### config.mk
export PLATFORM = ihp-sg13g2
export DESIGN_NAME = reg_arbiter_flat
export DESIGN_NICKNAME = d
export VERILOG_FILES = /design/src/rtl/reg_arbiter_if.sv /design/src/rtl/reg_arbiter.sv /design/src/flat_wrapper.sv
export SDC_FILE = /design/constraint.sdc
export NUM_CORES = 1
export LEC_CHECK = 0
export ABC_AREA = 1
export BUFFER_PORTS_ARGS = -buffer_cell sg13g2_buf_2
export CORE_MARGIN = 20
export CORE_UTILIZATION = 49
export CTS_CLUSTER_DIAMETER = 120
export DETAILED_ROUTE_END_ITERATION = 8
export HOLD_SLACK_MARGIN = 0.03
export PLACE_DENSITY_LB_ADDON = 0.12
export SYNTH_ARGS = -nofsm -noshare
export SYNTH_HDL_FRONTEND = slang
export SYNTH_SLANG_ARGS = --single-unit
### constraint.sdc
create_clock -name clk -period 1.2 [get_ports clk]
set_input_delay 0.06 -clock clk [delete_from_list [all_inputs] [get_ports clk]]
set_output_delay 0.06 -clock clk [all_outputs]
set_load 0.01 [all_outputs]
### src/rtl/reg_arbiter_if.sv
// Register-file access bus shared by the two requesters and the register file.
// slave = arbiter side, master = requester/register-file side.
interface reg_arbiter_if #(
    parameter int DATA_W = 8,
    parameter int REGN_W = 4
);
    logic              req0;
    logic              req1;
    logic              we0;
    logic              we1;
    logic              lock0;
    logic              lock1;
    logic [REGN_W-1:0] num0;
    logic [REGN_W-1:0] num1;
    logic [DATA_W-1:0] wdata0;
    logic [DATA_W-1:0] wdata1;
    logic              gnt0;
    logic              gnt1;
    logic              ack0;
    logic              ack1;
    logic [DATA_W-1:0] rdata;
    logic              LoadReg;
    logic              DumpReg;
    logic [REGN_W-1:0] RegNumber;
    logic [DATA_W-1:0] RegWData;
    logic [DATA_W-1:0] RegRData;

    modport slave (
        input  req0, req1, we0, we1, lock0, lock1,
        input  num0, num1, wdata0, wdata1, RegRData,
        output gnt0, gnt1, ack0, ack1, rdata,
        output LoadReg, DumpReg, RegNumber, RegWData
    );

    modport master (
        output req0, req1, we0, we1, lock0, lock1,
        output num0, num1, wdata0, wdata1, RegRData,
        input  gnt0, gnt1, ack0, ack1, rdata,
        input  LoadReg, DumpReg, RegNumber, RegWData
    );
endinterface

### src/rtl/reg_arbiter.sv
// Two-port register-file arbiter (IDLE/ACCESS/RESP) with lock and deadlock guard.
// Define ARB_ROUND_ROBIN_EN for round-robin; default is fixed priority (port 0).
module reg_arbiter #(
    parameter int DATA_W = 8,
    parameter int REGN_W = 4
) (
    input  logic        clk,
    input  logic        reset,
    reg_arbiter_if.slave bus
);
    typedef enum logic [1:0] {IDLE, ACCESS, RESP} state_t;

    state_t            state;
    state_t            state_nx;
    logic              owner;
    logic              h_we;
    logic              h_lock;
    logic [REGN_W-1:0] h_num;
    logic [DATA_W-1:0] h_wdata;
    logic [3:0]        lock_cnt;

    logic              guard;
    logic              own_req;
    logic              locked;
    logic              grant;
    logic              win;
    logic              win_lock;
`ifdef ARB_ROUND_ROBIN_EN
    logic              rr_ptr;
`endif

    logic              gnt0;
    logic              gnt1;
    logic              ack0;
    logic              ack1;
    logic [DATA_W-1:0] rdata;
    logic              load_reg;
    logic              dump_reg;
    logic [REGN_W-1:0] reg_num;
    logic [DATA_W-1:0] reg_wdata;

    always_comb begin
        guard   = (lock_cnt == 4'hF);
        own_req = owner ? bus.req1 : bus.req0;
        locked  = h_lock && own_req && !guard;
        grant   = 1'b0;
        win     = 1'b0;
        if (state == IDLE) begin
            if (locked) begin
                grant = 1'b1;
                win   = owner;
            end else if (bus.req0 && bus.req1) begin
                grant = 1'b1;
`ifdef ARB_ROUND_ROBIN_EN
                win   = rr_ptr;
`else
                win   = 1'b0;
`endif
            end else if (bus.req0 || bus.req1) begin
                grant = 1'b1;
                win   = bus.req1;
            end
        end
        win_lock = win ? bus.lock1 : bus.lock0;
    end

    always_ff @(posedge clk) begin
        if (reset) begin
            state    <= IDLE;
            owner    <= 1'b0;
            h_we     <= 1'b0;
            h_lock   <= 1'b0;
            h_num    <= '0;
            h_wdata  <= '0;
            lock_cnt <= 4'd0;
`ifdef ARB_ROUND_ROBIN_EN
            rr_ptr   <= 1'b0;
`endif
        end else begin
            state <= state_nx;
            if (grant) begin
                owner   <= win;
                h_we    <= win ? bus.we1 : bus.we0;
                h_num   <= win ? bus.num1 : bus.num0;
                h_wdata <= win ? bus.wdata1 : bus.wdata0;
                h_lock  <= win_lock;
                // count a run of locked grants; a guard arbitration restarts it
                if (guard || !win_lock)
                    lock_cnt <= 4'd0;
                else if (locked)
                    lock_cnt <= lock_cnt + 4'd1;
                else
                    lock_cnt <= 4'd1;
`ifdef ARB_ROUND_ROBIN_EN
                rr_ptr  <= ~win;
`endif
            end
        end
    end

    always_comb begin
        state_nx  = IDLE;
        gnt0      = 1'b0;
        gnt1      = 1'b0;
        ack0      = 1'b0;
        ack1      = 1'b0;
        rdata     = '0;
        load_reg  = 1'b0;
        dump_reg  = 1'b0;
        reg_num   = '0;
        reg_wdata = '0;
        case (state)
            IDLE: begin
                state_nx = grant ? ACCESS : IDLE;
            end
            ACCESS: begin
                state_nx = RESP;
                gnt0     = !owner;
                gnt1     = owner;
                reg_num  = h_num;
                if (h_we) begin
                    load_reg  = 1'b1;
                    reg_wdata = h_wdata;
                end else begin
                    dump_reg  = 1'b1;
                end
            end
            RESP: begin
                state_nx = IDLE;
                gnt0     = !owner;
                gnt1     = owner;
                ack0     = !owner;
                ack1     = owner;
                rdata    = h_we ? '0 : bus.RegRData;
            end
            default: state_nx = IDLE;
        endcase
    end

    assign bus.gnt0      = gnt0;
    assign bus.gnt1      = gnt1;
    assign bus.ack0      = ack0;
    assign bus.ack1      = ack1;
    assign bus.rdata     = rdata;
    assign bus.LoadReg   = load_reg;
    assign bus.DumpReg   = dump_reg;
    assign bus.RegNumber = reg_num;
    assign bus.RegWData  = reg_wdata;
endmodule

### src/flat_wrapper.sv
// flat-port wrapper written by rule: the top's interface ports become plain ports
module reg_arbiter_flat 
#(
    parameter int DATA_W = 8,
    parameter int REGN_W = 4
)
  (clk, reset, bus_req0, bus_req1, bus_we0, bus_we1, bus_lock0, bus_lock1, bus_num0, bus_num1, bus_wdata0, bus_wdata1, bus_RegRData, bus_gnt0, bus_gnt1, bus_ack0, bus_ack1, bus_rdata, bus_LoadReg, bus_DumpReg, bus_RegNumber, bus_RegWData);
  reg_arbiter_if #(.DATA_W(DATA_W), .REGN_W(REGN_W)) bus_i ();
  input  logic clk;
  input  logic reset;
  input wire logic [$bits(bus_i.req0)-1:0] bus_req0;
  input wire logic [$bits(bus_i.req1)-1:0] bus_req1;
  input wire logic [$bits(bus_i.we0)-1:0] bus_we0;
  input wire logic [$bits(bus_i.we1)-1:0] bus_we1;
  input wire logic [$bits(bus_i.lock0)-1:0] bus_lock0;
  input wire logic [$bits(bus_i.lock1)-1:0] bus_lock1;
  input wire logic [$bits(bus_i.num0)-1:0] bus_num0;
  input wire logic [$bits(bus_i.num1)-1:0] bus_num1;
  input wire logic [$bits(bus_i.wdata0)-1:0] bus_wdata0;
  input wire logic [$bits(bus_i.wdata1)-1:0] bus_wdata1;
  input wire logic [$bits(bus_i.RegRData)-1:0] bus_RegRData;
  output wire logic [$bits(bus_i.gnt0)-1:0] bus_gnt0;
  output wire logic [$bits(bus_i.gnt1)-1:0] bus_gnt1;
  output wire logic [$bits(bus_i.ack0)-1:0] bus_ack0;
  output wire logic [$bits(bus_i.ack1)-1:0] bus_ack1;
  output wire logic [$bits(bus_i.rdata)-1:0] bus_rdata;
  output wire logic [$bits(bus_i.LoadReg)-1:0] bus_LoadReg;
  output wire logic [$bits(bus_i.DumpReg)-1:0] bus_DumpReg;
  output wire logic [$bits(bus_i.RegNumber)-1:0] bus_RegNumber;
  output wire logic [$bits(bus_i.RegWData)-1:0] bus_RegWData;
  assign bus_i.req0 = bus_req0;
  assign bus_i.req1 = bus_req1;
  assign bus_i.we0 = bus_we0;
  assign bus_i.we1 = bus_we1;
  assign bus_i.lock0 = bus_lock0;
  assign bus_i.lock1 = bus_lock1;
  assign bus_i.num0 = bus_num0;
  assign bus_i.num1 = bus_num1;
  assign bus_i.wdata0 = bus_wdata0;
  assign bus_i.wdata1 = bus_wdata1;
  assign bus_i.RegRData = bus_RegRData;
  assign bus_gnt0 = bus_i.gnt0;
  assign bus_gnt1 = bus_i.gnt1;
  assign bus_ack0 = bus_i.ack0;
  assign bus_ack1 = bus_i.ack1;
  assign bus_rdata = bus_i.rdata;
  assign bus_LoadReg = bus_i.LoadReg;
  assign bus_DumpReg = bus_i.DumpReg;
  assign bus_RegNumber = bus_i.RegNumber;
  assign bus_RegWData = bus_i.RegWData;
  reg_arbiter #(.DATA_W(DATA_W), .REGN_W(REGN_W)) u_core (.clk(clk), .reset(reset), .bus(bus_i));
endmodule
Word-level counts from Yosys, hierarchy flattened
Index checks and enable logic that the tools add are counted.
- output and inout bits: 26
- word-level logic and storage cells: 51
- bits of input ports: 40
- flip-flop bits (word level): 21
- reduce and logical (&&, ||, !) cells: 10
- muxes and demuxes: 30
- $add $sub $neg: 1
- equal/unequal tests: 3
- operator list (operator ; number):
    $mux W8 ; 5
    $mux W1 ; 20
    $mux W4 ; 4
    $add A4 B1 Y4 const B ; 1
    $eq A4 B4 Y1 const B ; 1
    $pmux W2 S2 ; 1
    $logic_and A1 B1 Y1 ; 3
    $logic_not A1 Y1 ; 3
    $eq A2 B1 Y1 const B ; 1
    $eq A2 B2 Y1 const B ; 1
    $logic_not A2 Y1 ; 1
    $logic_or A1 B1 Y1 ; 2
    $reduce_or A2 Y1 ; 1

Longest topological paths before layout
Gate-level depths: netlist (run 1).
- word-level depth: 9
- mapped depth: 12
- mapped depth without buffers: 12

Least setup slack after synthesis (run 1)
No wires, ideal clock.
- path kind: register to register
- start: register u_core.owner
- end: register u_core.h_num[0]
- arrival: 0.912 ns
- cell stages (with the launch flop): 12
- data required time: 1.076 ns
- clock period less this slack: 1.036 ns
- setup time: 0.124 ns
- slack: 0.164 ns
- buffers on the path: 1
- path through: dfrbpq_1 > nor2_1 > nor2_2 > nand2b_2 > inv_2 > nand2_2 > nand2_2 > nand2_2 > buf_8 > nand2b_2 > o21ai_1 > a21oi_1
- word-level cells in the longest chain between the ends: 6
- elaborated cells between the ends (all ways): 8
- those cells by class: mux (6); reduce/logical (2)
- ends and longest elaborated chain (item ; RTL line ; source):
    start, declared ; reg_arbiter.sv:15 ; logic owner;
    start signal, assigned ; reg_arbiter.sv:82 ; owner <= win;
    $mux W1 ; reg_arbiter.sv:44 ; own_req = owner ? bus.req1 : bus.req0;
    $logic_and A1 B1 Y1 (2 in a row) ; reg_arbiter.sv:45 ; locked = h_lock && own_req && !guard;
    $mux W1 ; reg_arbiter.sv:49 ; if (locked) begin
    $mux W1 ; reg_arbiter.sv:48 ; if (state == IDLE) begin
    $mux W4 ; reg_arbiter.sv:84 ; h_num <= win ? bus.num1 : bus.num0;
    end signal, assigned ; reg_arbiter.sv:84 ;
    end, declared ; reg_arbiter.sv:18 ; logic [REGN_W-1:0] h_num;
Parallel ways exist; a longest one is shown, timed or not.
A chain may end at the register's enable or synchronous reset.

Final worst setup path (run 1)
- start: register u_core.lock_cnt[1]
- end: register u_core.h_wdata[7]
- word-level cells in the longest chain between the ends: 6
- elaborated cells between the ends (all ways): 8
- those cells by class: eq/ne (1); mux (5); reduce/logical (2)
- ends and longest elaborated chain (item ; RTL line ; source):
    start, declared ; reg_arbiter.sv:20 ; logic [3:0] lock_cnt;
    start signal, assigned ; reg_arbiter.sv:91 ; lock_cnt <= lock_cnt + 4'd1;
    $eq A4 B4 Y1 (*) ; reg_arbiter.sv:43 ; guard = (lock_cnt == 4'hF);
    $logic_not A1 Y1 (*) ; reg_arbiter.sv:45 ;
    $logic_and A1 B1 Y1 (*) ; reg_arbiter.sv:45 ;
    $mux W1 ; reg_arbiter.sv:49 ;
    $mux W1 ; reg_arbiter.sv:48 ;
    $mux W8 ; reg_arbiter.sv:85 ; h_wdata <= win ? bus.wdata1 : bus.wdata0;
    end signal, assigned ; reg_arbiter.sv:85 ;
    end, declared ; reg_arbiter.sv:19 ; logic [DATA_W-1:0] h_wdata;
Mark *: on every way between the ends. The rest lies on a longest branch, timed or not.

==> metrics.md, run 1 <==
| Metric | Value |
|---|---|
| Count leader, synth | `o21ai_1` |
| Final worst path period need | `1120 ps` |
| Crit path launch type | `flop` |
| Vias/cell | `4.92` |
| Clock Tree Buf Depth | `2` |
| Max_cap viols | `0` |
| Slew margin rel. | `92.5%` |
| Iter 0 DRT Violations | `37` |
| Worst-path cell chain | `nand2_2 -> nor3_2 -> inv_1 -> nand2_2 -> nand2_2 -> nand2_2 -> buf_8 -> nand2b_1 -> o21ai_1 -> a21oi_1` |
| Port Buffer Count | `65` |
| CTS HTree Levels | `2` |
| Nets | `311` |
| Mapped Cells | `170` |
| Core ar. | `0.00450 mm2` |
| Largest net degree at the start of global routing | `9` |
| Worst Setup Path Type | `flop to flop` |
| Drt pass-1 iters | `4` |
| Synth area leaders | `dfrbpq_1, o21ai_1, a21oi_1` |
| # Taps | `0` |
| Gr ovfl total | `0` |
| Clock Sinks | `21` |
| Hold crit path type | `input port to flop` |
| Slew Limit Fails | `0` |
| Clk Latency, worst-skew pair | `180 ps` |
| GPL Wtd Cong | `0.606` |
| Crit. End Element | `flop` |
| Starting density of the core | `53.7%` |
| Seq/Total Area, Yosys | `42.5%` |
| Setup violations, final | `0` |
| Post-DR wirelength/cell | `20.8 um` |
| Root Driver | `buf_4` |
| Slew @ Worst Pin | `189 ps` |
| Number of synthesized register bits | `21` |
| Max Freq | `889 MHz` |
| Routed Antenna Nets | `0` |
| Ports | `66` |
| Worst path max stage delay | `210 ps` |
| DRC Markers | `0` |
| Layout cell share with drive strength beyond 1 | `37.5%` |
| Post-synth top flop | `dfrbpq_1` |
| Req. time, crit path | `1260 ps` |
| Synth warn | `1` |
| Total power | `0.00169 W` |
| Period Utilization, post-route | `93.7%` |
| Max-fanout violation count | `0` |
| Hold Slack | `54.9 ps` |
| Unique cell type count in the Yosys netlist | `24` |
| CP arrival | `1180 ps` |
| Total track usage | `6.32%` |
| Via count | `1337` |
| CTS tree | `done` |
| Post-DP HPWL | `4.78 mm` |
| Die width | `110 um` |
| CTS Buf Count | `5` |
| Crit Path Max Fanout | `8` |
| Post-CTS Hold Fix Bufs | `0` |
| Final WL | `5.65 mm` |
| P_leak | `88.7 nW` |
| Crit path max-delay cell type | `dfrbpq_2` |
| Post-Syn Area | `0.00242 mm2` |
| Core Util, Final | `73.5%` |
| Reg clk slew, reported paths | `50 ps` |
| Crit-path most repeated cell | `nand2_2` |
| Top cell type's share of synthesized area | `42.5%` |
| PwrDens | `512 mW/mm2` |
| Outcome | `complete, no violations` |
| Top post-synthesis cells by count | `o21ai_1, a21oi_1, dfrbpq_1, nor2b_1, inv_1` |
| Area added between synthesis and finish | `36.8%` |
| Mean Syn Cell Area | `14.2 um2` |
| Yosys top cell by area | `dfrbpq_1` |
| Die area | `0.0122 mm2` |
| Vias in the first global route | `1346` |
| Ant. Diodes | `0` |
| Peak supply drop | `5150 uV` |
| DIE HEIGHT | `110 um` |
| Final hold viol count | `0` |
| Initial antenna violation count | `0` |
| Cell Rows | `17` |
| Fillers | `251` |
| First-pass GRT wire length | `8.61 mm` |
| Worst clock skew | `6.92 ps` |
## final cells by class
class / count / area [um2] / area share [%]
clock buffer: 5 / 72.6 / 2.19
clock inverter: 3 / 16.3 / 0.493
inverter: 16 / 96.2 / 2.91
multi-input combinational: 126 / 1220 / 36.7
sequential: 21 / 1030 / 31.2
tie: 21 / 152 / 4.61
timing repair buffer: 80 / 724 / 21.9
## worst paths after layout
| kind | startpoint | end | slack (ps) | cells past startpoint |
|---|---|---|---|---|
| setup / recovery | u_core.lock_cnt[1]$_SDFFE_PP0P_ | u_core.h_wdata[7]$_SDFFE_PP0P_ | 80 | 10 |
| hold reg to reg | u_core.h_lock$_SDFFE_PP0P_ | u_core.h_lock$_SDFFE_PP0P_ | 310 | 2 |
| hold / removal | reset | u_core.lock_cnt[2]$_SDFFE_PP0P_ | 50 | 2 |
| setup reg to reg | u_core.lock_cnt[1]$_SDFFE_PP0P_ | u_core.h_wdata[7]$_SDFFE_PP0P_ | 80 | 10 |
## through the flow
step / cell area (um2) / std cells / setup slack, ps / setup TNS [ps]
final: 3310 / 272 / 75.5 / 0
after CTS: 3300 / 271 / 27.5 / 0
after detailed placement: 3210 / 263 / 53.4 / 0
after global placement: 3210 / 263 / 97.0 / 0
after floorplan: 2560 / 190 / 164 / 0
after global routing: 3310 / 272 / -2.48 / -2.48
## sequential cells by signal (all words and copies together), names as in the netlist
register and cells:
u_core.h_lock 1, u_core.h_num 4, u_core.h_wdata 8, u_core.h_we 1
u_core.lock_cnt 4, u_core.owner 1, u_core.state 2
## placed cells by master (no fill, tap or decap), drive strengths merged
cell,netlist,routed
a21o,1,1
nor2b,24,24
a21oi,21,21
inv,16,19
tiehi,1,21
xnor2,1,1
nor2,12,12
nor3,3,3
nand2b,16,16
nand2,16,16
o21ai,27,27
nand3,5,5
dfrbpq,21,21
buf,6,85
## report_power, final
| part | internal, W | total [W] | switching [W] |
|---|---|---|---|
| combinational | 0.000158 | 0.000325 | 0.000166 |
| clock | 0.000161 | 0.000319 | 0.000158 |
| sequential | 0.00103 | 0.00105 | 0.0000235 |
| total | 0.00135 | 0.00169 | 0.000348 |
## kinds of logic after synthesis
| family | after synthesis | synth area share (%) |
|---|---|---|
| DFF | 21 | 42.5 |
| AOI/OAI and AO/OA | 49 | 18.5 |
| other | 1 | 0.300 |
| buffers and inverters | 22 | 6.90 |
| xor gates and xnor gates | 1 | 0.600 |
| and+or+nand+nor | 76 | 31.1 |
## what timing repair did
action,in CTS,in global routing
setup endpoints to repair,0,17
setup buffers,0,1
resized for setup,0,2
## routing by layer
layer | part of all wire [%] | wire (um) | GRT usage (%)
Metal3 | 49 | 2780 | 11.0
Metal5 | 0 | 0 | 0
Metal2 | 50 | 2840 | 14.7
Metal4 | 0.57 | 32 | 0
## worst max-delay path: cells and delay by family (launching register included)
kind	cells	cell delay, ps
compound gates	2	130
simple gates	6	490
flops	1	210
buf+inv	2	160
(Power assumes the default switching activity.)
==> run 2, diff against run 1 <==
--- a/config.mk
+++ b/config.mk
@@ -8,7 +8,8 @@
 export ABC_AREA = 1
 export BUFFER_PORTS_ARGS = -buffer_cell sg13g2_buf_2
 export CORE_MARGIN = 20
-export CORE_UTILIZATION = 49
+export CORE_UTILIZATION = 50
+export CTS_BUF_LIST = sg13g2_buf_2 sg13g2_buf_4 sg13g2_buf_8
 export CTS_CLUSTER_DIAMETER = 120
 export DETAILED_ROUTE_END_ITERATION = 8
 export HOLD_SLACK_MARGIN = 0.03
==> constraint.sdc (replaced) <==
create_clock -name clk -period 1.2 [get_ports clk]
set_input_delay 0.18 -clock clk [delete_from_list [all_inputs] [get_ports clk]]
set_output_delay 0.18 -clock clk [all_outputs]
set_load 0.01 [all_outputs]
==> metrics.md, run 2 (same netlist as run 1, synthesis figures left out) <==
| Metric | Value |
|---|---|
| CTS HTree Levels | `2 (unchanged)` |
| Reg clk slew, reported paths | `70 ps (+20 ps)` |
| Root Driver | `buf_2` |
| Max-fanout violation count | `0 (unchanged)` |
| Number of flip-flops under the largest register name | `8 (unchanged)` |
| Dpl cells | `262 (-0.38%)` |
| Ports | `66 (unchanged)` |
| Slew margin rel. | `93.4% (+0.90 points)` |
| Slew Limit Fails | `0 (unchanged)` |
| Area after DPL | `0.00320 mm2 (-0.40%)` |
| Peak supply drop | `5310 uV (+3.1%)` |
| P_leak | `87.9 nW (-0.94%)` |
| Post-DP HPWL | `4.89 mm (+2.3%)` |
| Vias in the first global route | `1393 (+3.5%)` |
| Biggest register | `u_core.h_wdata` |
| Final WL | `5.87 mm (+3.8%)` |
| Period Utilization, post-route | `93.1% (-0.58 points)` |
| Max Freq | `895 MHz (+0.62%)` |
| Worst Setup Path Type | `flop to flop` |
| DIE HEIGHT | `110 um (-0.64%)` |
| Post-CTS Hold Fix Bufs | `0 (unchanged)` |
| PwrDens | `490 mW/mm2 (-4.4%)` |
| Total power | `0.00163 W (-3.6%)` |
| Vias/cell | `4.90 (-0.28%)` |
| Max_cap viols | `0 (unchanged)` |
| Commonest non-fill, non-tap cell in the layout | `buf_2` |
| Port Buffer Count | `65 (unchanged)` |
| Hold Slack | `153 ps (+98.1 ps)` |
| Non-filler cells, final | `274 (+0.74%)` |
| CP arrival | `1190 ps (about the same)` |
| Drt pass-1 iters | `4 (unchanged)` |
| Post-DR wirelength/cell | `21.4 um (+3.0%)` |
| Largest net degree at the start of global routing | `9 (unchanged)` |
| Slew @ Worst Pin | `166 ps (-22.6 ps)` |
| Initial antenna violation count | `0 (unchanged)` |
| Reg area | `0.00103 mm2 (unchanged)` |
| Unrepaired setup endpoints after global routing | `true` |
| # Taps | `0 (unchanged)` |
| Clk Latency, worst-skew pair | `200 ps (+20 ps)` |
| GPL Wtd Cong | `0.603 (-0.54%)` |
| Clock Sinks | `21 (unchanged)` |
| Crit path launch type | `flop` |
| Multi-input combinational cell area | `0.00123 mm2 (+0.89%)` |
| Final worst path period need | `1120 ps (-6.93 ps)` |
| Hold crit path type | `input port to flop` |
| Finished Cell Area | `0.00334 mm2 (+0.88%)` |
| Gr ovfl total | `0 (unchanged)` |
| Final hold viol count | `0 (unchanged)` |
| Starting density of the core | `54.5% (+0.75 points)` |
| CTS tree | `done` |
| Cell Rows | `17 (unchanged)` |
| Iter 0 DRT Violations | `78 (+110%)` |
| Fillers | `228 (-9.2%)` |
| Largest regs | `u_core.h_wdata: 8 flops, u_core.h_num: 4 flops, u_core.lock_cnt: 4 flops` |
| Crit. End Element | `flop` |
| CTS Buf Count | `5 (unchanged)` |
| Area added between synthesis and finish | `38.0%` |
| Core Util, Final | `75.2% (+1.7 points)` |
| Ant. Diodes | `0 (unchanged)` |
| Nets | `313 (+0.64%)` |
| Clock Tree Buf Depth | `2 (unchanged)` |
| Worst clock skew | `8.61 ps (+1.69 ps)` |
| Req. time, crit path | `1270 ps (about the same)` |
| Routed Antenna Nets | `0 (unchanged)` |
| Die width | `110 um (-0.64%)` |
| Total track usage | `6.74% (+0.42 points)` |
| DRC Markers | `0 (unchanged)` |
| Layout cell share with drive strength beyond 1 | `39.8% (+2.3 points)` |
| Commonest non-fill, non-tap cells in the layout | `buf_2, o21ai_1, nor2b_1, a21oi_1, tiehi` |
| Setup violations, final | `0 (unchanged)` |
| Die area | `0.0120 mm2 (-1.3%)` |
| Crit Path Max Fanout | `6 (-2)` |
| Via count | `1343 (+0.45%)` |
| Outcome | `complete, no violations` |
| Core ar. | `0.00444 mm2 (-1.4%)` |
| First-pass GRT wire length | `8.86 mm (+2.9%)` |
## run 2: cell count changes in the layout (fill, tap and decap cells not counted)
cell     before  now
buf_2        66   73
buf_4         6    0
buf_8         1    3
nor2_1       11    9
nor2_2        1    3
buf_1        12   11
inv_1        16   15
inv_2         2    3
nand2_1       9    8
nand2_2       7    8
## run 2: critical path, cell delays in order (launching register included)
cell      delay [ps]
dfrbpq_2         230
nor2_1            60
nor2_2            60
nand2b_2          70
inv_2             50
nand2_2           50
nand2_2           60
nand2_2          130
buf_1            120
nand2b_1          50
o21ai_1           50
a21oi_1           70
## run 2: what timing repair did
action                                  4_1_cts  5_1_grt
cloned                                        0        0
resized for setup                             1       11
endpoints found under the setup margin       10       37
pin swaps                                     0        3
setup buffers                                 0        4
## run 2: worst paths after layout
path	startpoint	endpoint	slack (ps)	cells past startpoint
worst max register to register	u_core.owner$_SDFFE_PP0P_	u_core.h_we$_SDFFE_PP0P_	80	11
worst max-delay path	u_core.owner$_SDFFE_PP0P_	u_core.h_we$_SDFFE_PP0P_	80	11
worst min register to register	u_core.h_lock$_SDFFE_PP0P_	u_core.h_lock$_SDFFE_PP0P_	320	2
worst min-delay path	reset	u_core.lock_cnt[2]$_SDFFE_PP0P_	150	2
## run 2: area by class of cell
| cell class | instances | share of cell area (%) |
|---|---|---|
| Clock buffer | 5 | 1.36 |
| Clock inverter | 3 | 0.489 |
| Inverter | 16 | 2.93 |
| Multi-Input combinational cell | 126 | 36.7 |
| Sequential cell | 21 | 30.9 |
| Tie cell | 21 | 4.57 |
| Timing Repair Buffer | 82 | 23.0 |
## run 2: routing by layer
layer | vias up | global-route usage [%] | routed length [um]
Metal1 | 750 | - | -
Metal2 | 576 | 15.4 | 2870
Metal3 | 17 | 12.0 | 2900
Metal4 | 0 | 0 | 95
Metal5 | - | 0 | 0
## run 2: per-stage QoR
step / worst slack, ps / TNS, ps
after floorplan: 164 / 0
after global placement: 76.0 / 0
after detailed placement: 11.3 / 0
after CTS: 10.7 / 0
after global routing: -15.0 / -33.5
final: 82.4 / 0
## run 2: power by group
group	internal [W]	switching [W]	total [W]
clock	0.0000909	0.000152	0.000243
sequential	0.00102	0.0000237	0.00105
combinational	0.000171	0.000175	0.000346
total	0.00128	0.000350	0.00163
==> run 3, diff against run 2 <==
--- a/config.mk
+++ b/config.mk
@@ -7,13 +7,13 @@
 export LEC_CHECK = 0
 export ABC_AREA = 1
 export BUFFER_PORTS_ARGS = -buffer_cell sg13g2_buf_2
-export CORE_MARGIN = 20
 export CORE_UTILIZATION = 50
 export CTS_BUF_LIST = sg13g2_buf_2 sg13g2_buf_4 sg13g2_buf_8
 export CTS_CLUSTER_DIAMETER = 120
 export DETAILED_ROUTE_END_ITERATION = 8
 export HOLD_SLACK_MARGIN = 0.03
 export PLACE_DENSITY_LB_ADDON = 0.12
+export RECOVER_POWER = 50
 export SYNTH_ARGS = -nofsm -noshare
 export SYNTH_HDL_FRONTEND = slang
 export SYNTH_SLANG_ARGS = --single-unit
==> metrics.md, run 3 (same netlist as run 1, synthesis figures left out) <==
| Metric | Value |
|---|---|
| P_leak | `101 nW (+15%)` |
| Final hold viol count | `0 (unchanged)` |
| Worst clock skew | `3.75 ps (-4.87 ps)` |
| Hold crit path type | `input port to flop` |
| Ant. Diodes | `0 (unchanged)` |
| DR WL Metal4 | `41 um (-57%)` |
| GRT Max-Usage Layer | `Metal2` |
| Setup violations, final | `0 (unchanged)` |
| Clock Sinks | `21 (unchanged)` |
| Cell Rows | `18 (+1)` |
| Unrepaired setup endpoints after global routing | `true` |
| Final worst path period need | `1130 ps (+16.6 ps)` |
| Core Util, Final | `70.9% (-4.3 points)` |
| Slew Limit Fails | `0 (unchanged)` |
| Post-DP HPWL | `4.55 mm (-7.1%)` |
| Max Freq | `882 MHz (-1.5%)` |
| First-pass GRT wire length | `8.28 mm (-6.6%)` |
| Max-fanout violation count | `0 (unchanged)` |
| Max_cap viols | `0 (unchanged)` |
| Peak supply drop | `6440 uV (+21%)` |
| Number of flip-flops under the largest register name | `8 (unchanged)` |
| Post-DR wirelength/cell | `19.9 um (-6.9%)` |
| Final WL | `5.48 mm (-6.5%)` |
| Post-CTS Hold Fix Bufs | `0 (unchanged)` |
| Fillers | `259 (+14%)` |
| Initial antenna violation count | `0 (unchanged)` |
| DRC Markers | `0 (unchanged)` |
| CTS tree | `done` |
| DIE HEIGHT | `105 um (-4.6%)` |
| Pre-CTS setup slack | `27.0 ps (+15.7 ps)` |
| Root Driver | `buf_2` |
| Vias in the first global route | `1333 (-4.3%)` |
| Die width | `105 um (-4.6%)` |
| Metal2 Use GR | `17.8% (+2.5 points)` |
| Clk Latency, worst-skew pair | `190 ps (about the same)` |
| CP Depth | `10 (-1)` |
| CTS Buf Count | `5 (unchanged)` |
| Largest net degree at the start of global routing | `9 (unchanged)` |
| # Taps | `0 (unchanged)` |
| Wl on Metal2 | `2.97 mm (+3.4%)` |
| Gr ovfl total | `0 (unchanged)` |
| Worst R2R Path Depth | `10 (-1)` |
| Core ar. | `0.00470 mm2 (+5.9%)` |
| Clock Tree Buf Depth | `2 (unchanged)` |
| Worst path max stage delay | `220 ps (about the same)` |
| CTS HTree Levels | `2 (unchanged)` |
| Routed Antenna Nets | `0 (unchanged)` |
| Metal3 usage | `11.1% (-0.85 points)` |
| Outcome | `complete, no violations` |
| Period Utilization, post-route | `94.5% (+1.4 points)` |
| Largest regs | `u_core.h_wdata: 8 flops, u_core.h_num: 4 flops, u_core.lock_cnt: 4 flops` |
| Beginning of the critical path | `u_core.lock_cnt[1]$_SDFFE_PP0P_` |
| Area added between synthesis and finish | `37.9%` |
| CP arrival | `1210 ps (+20 ps)` |
| Crit. End Element | `flop` |
| Port Buffer Count | `65 (unchanged)` |
| Metal3 WL post-DR | `2.47 mm (-15%)` |
| PwrDens | `490 mW/mm2 (about the same)` |
| Hold Slack | `159 ps (+5.86 ps)` |
| Reg clk slew, reported paths | `60 ps (about the same)` |
| Vias/cell | `4.80 (-2.1%)` |
| Commonest non-fill, non-tap cell in the layout | `buf_2` |
| Crit Path Max Fanout | `6 (unchanged)` |
| Via count | `1320 (-1.7%)` |
| GPL Wtd Cong | `0.518 (-14%)` |
| Iter 0 DRT Violations | `44 (-44%)` |
| FF-to-FF setup slack | `70 ps (-20 ps)` |
| Critical path endpoint | `u_core.h_wdata[0]$_SDFFE_PP0P_` |
| Nets | `314 (+0.32%)` |
| Crit path launch type | `flop` |
| Worst R2R Start | `u_core.lock_cnt[1]$_SDFFE_PP0P_` |
| Biggest register | `u_core.h_wdata` |
| Metal4 GRT Util | `0% (unchanged)` |
| Die area | `0.0109 mm2 (-8.9%)` |
| TNS Setup | `0 ps (unchanged)` |
| Total track usage | `7.02% (+0.28 points)` |
| Crit path max-delay cell type | `dfrbpq_2` |
| Worst Path Buf+Inv | `2 (unchanged)` |
| Worst Setup Path Type | `flop to flop` |
| Setup ws final | `65.8 ps (-16.6 ps)` |
| Layout cell share with drive strength beyond 1 | `39.3% (-0.51 points)` |
| Slew margin rel. | `92.4% (-0.97 points)` |
| Delay-heaviest family, CP | `simple AND/OR/NAND/NOR gates` |
| Drt pass-1 iters | `4 (unchanged)` |
| Commonest non-fill, non-tap cells in the layout | `buf_2, o21ai_1, nor2b_1, a21oi_1, tiehi` |
| Req. time, crit path | `1280 ps (about the same)` |
| Crit-path most repeated cell | `nand2_2` |
| Worst-path cell chain | `nand2_2 -> nor3_2 -> inv_1 -> nand2_2 -> nand2_2 -> nand2_2 -> buf_2 -> nand2b_1 -> o21ai_1 -> a21oi_1` |
| Starting density of the core | `51.4% (-3.0 points)` |
| FF-to-FF End | `u_core.h_wdata[0]$_SDFFE_PP0P_` |
| Slew @ Worst Pin | `190 ps (+24.4 ps)` |
| Ports | `66 (unchanged)` |
## run 3: worst min path at each step
stage | startpoint | end | slack, ps | cells after the start
floorplan | reset | u_core.h_lock$_SDFFE_PP0P_ | 230 | 1
global placement | u_core.h_lock$_SDFFE_PP0P_ | u_core.h_lock$_SDFFE_PP0P_ | 300 | 2
detailed placement | u_core.h_lock$_SDFFE_PP0P_ | u_core.h_lock$_SDFFE_PP0P_ | 310 | 2
CTS | reset | u_core.owner$_SDFFE_PP0P_ | 150 | 2
global route | reset | u_core.lock_cnt[2]$_SDFFE_PP0P_ | 150 | 2
finish | reset | u_core.owner$_SDFFE_PP0P_ | 160 | 2
## run 3: per-layer routing
metal | part of all wire (%) | up-vias
Metal1 | - | 755
Metal2 | 54 | 553
Metal3 | 45 | 12
Metal4 | 0.75 | 0
Metal5 | 0 | -
## run 3: where the power goes
part	switching (W)	internal, W
registers	0.0000241	0.00102
logic	0.000173	0.000171
clock network	0.000152	0.0000908
## run 3: per-stage QoR
stage | total power (W) | area (um2) | cells
2_1_floorplan | 0.00126 | 2560 | 190
3_3_place_gp | 0.00139 | 3220 | 261
3_5_place_dp | 0.00139 | 3220 | 261
4_1_cts | 0.00162 | 3280 | 269
5_1_grt | 0.00170 | 3330 | 275
6_report | 0.00163 | 3330 | 275
## run 3: layout make-up
cell class	count	area (um2)	area share [%]
Multi-Input combinational cell	126	1230	36.8
Sequential cell	21	1030	31.0
Timing Repair Buffer	83	762	22.9
Tie cell	21	152	4.57
Inverter	16	98.0	2.94
Clock buffer	5	45.4	1.36
Clock inverter	3	16.3	0.490
## run 3: what timing repair did
item / in CTS / in global routing
gates resized for setup: 0 / 8
setup buffers: 0 / 6
setup endpoints to repair: 0 / 27
endpoints found under the hold margin: 0 / 0
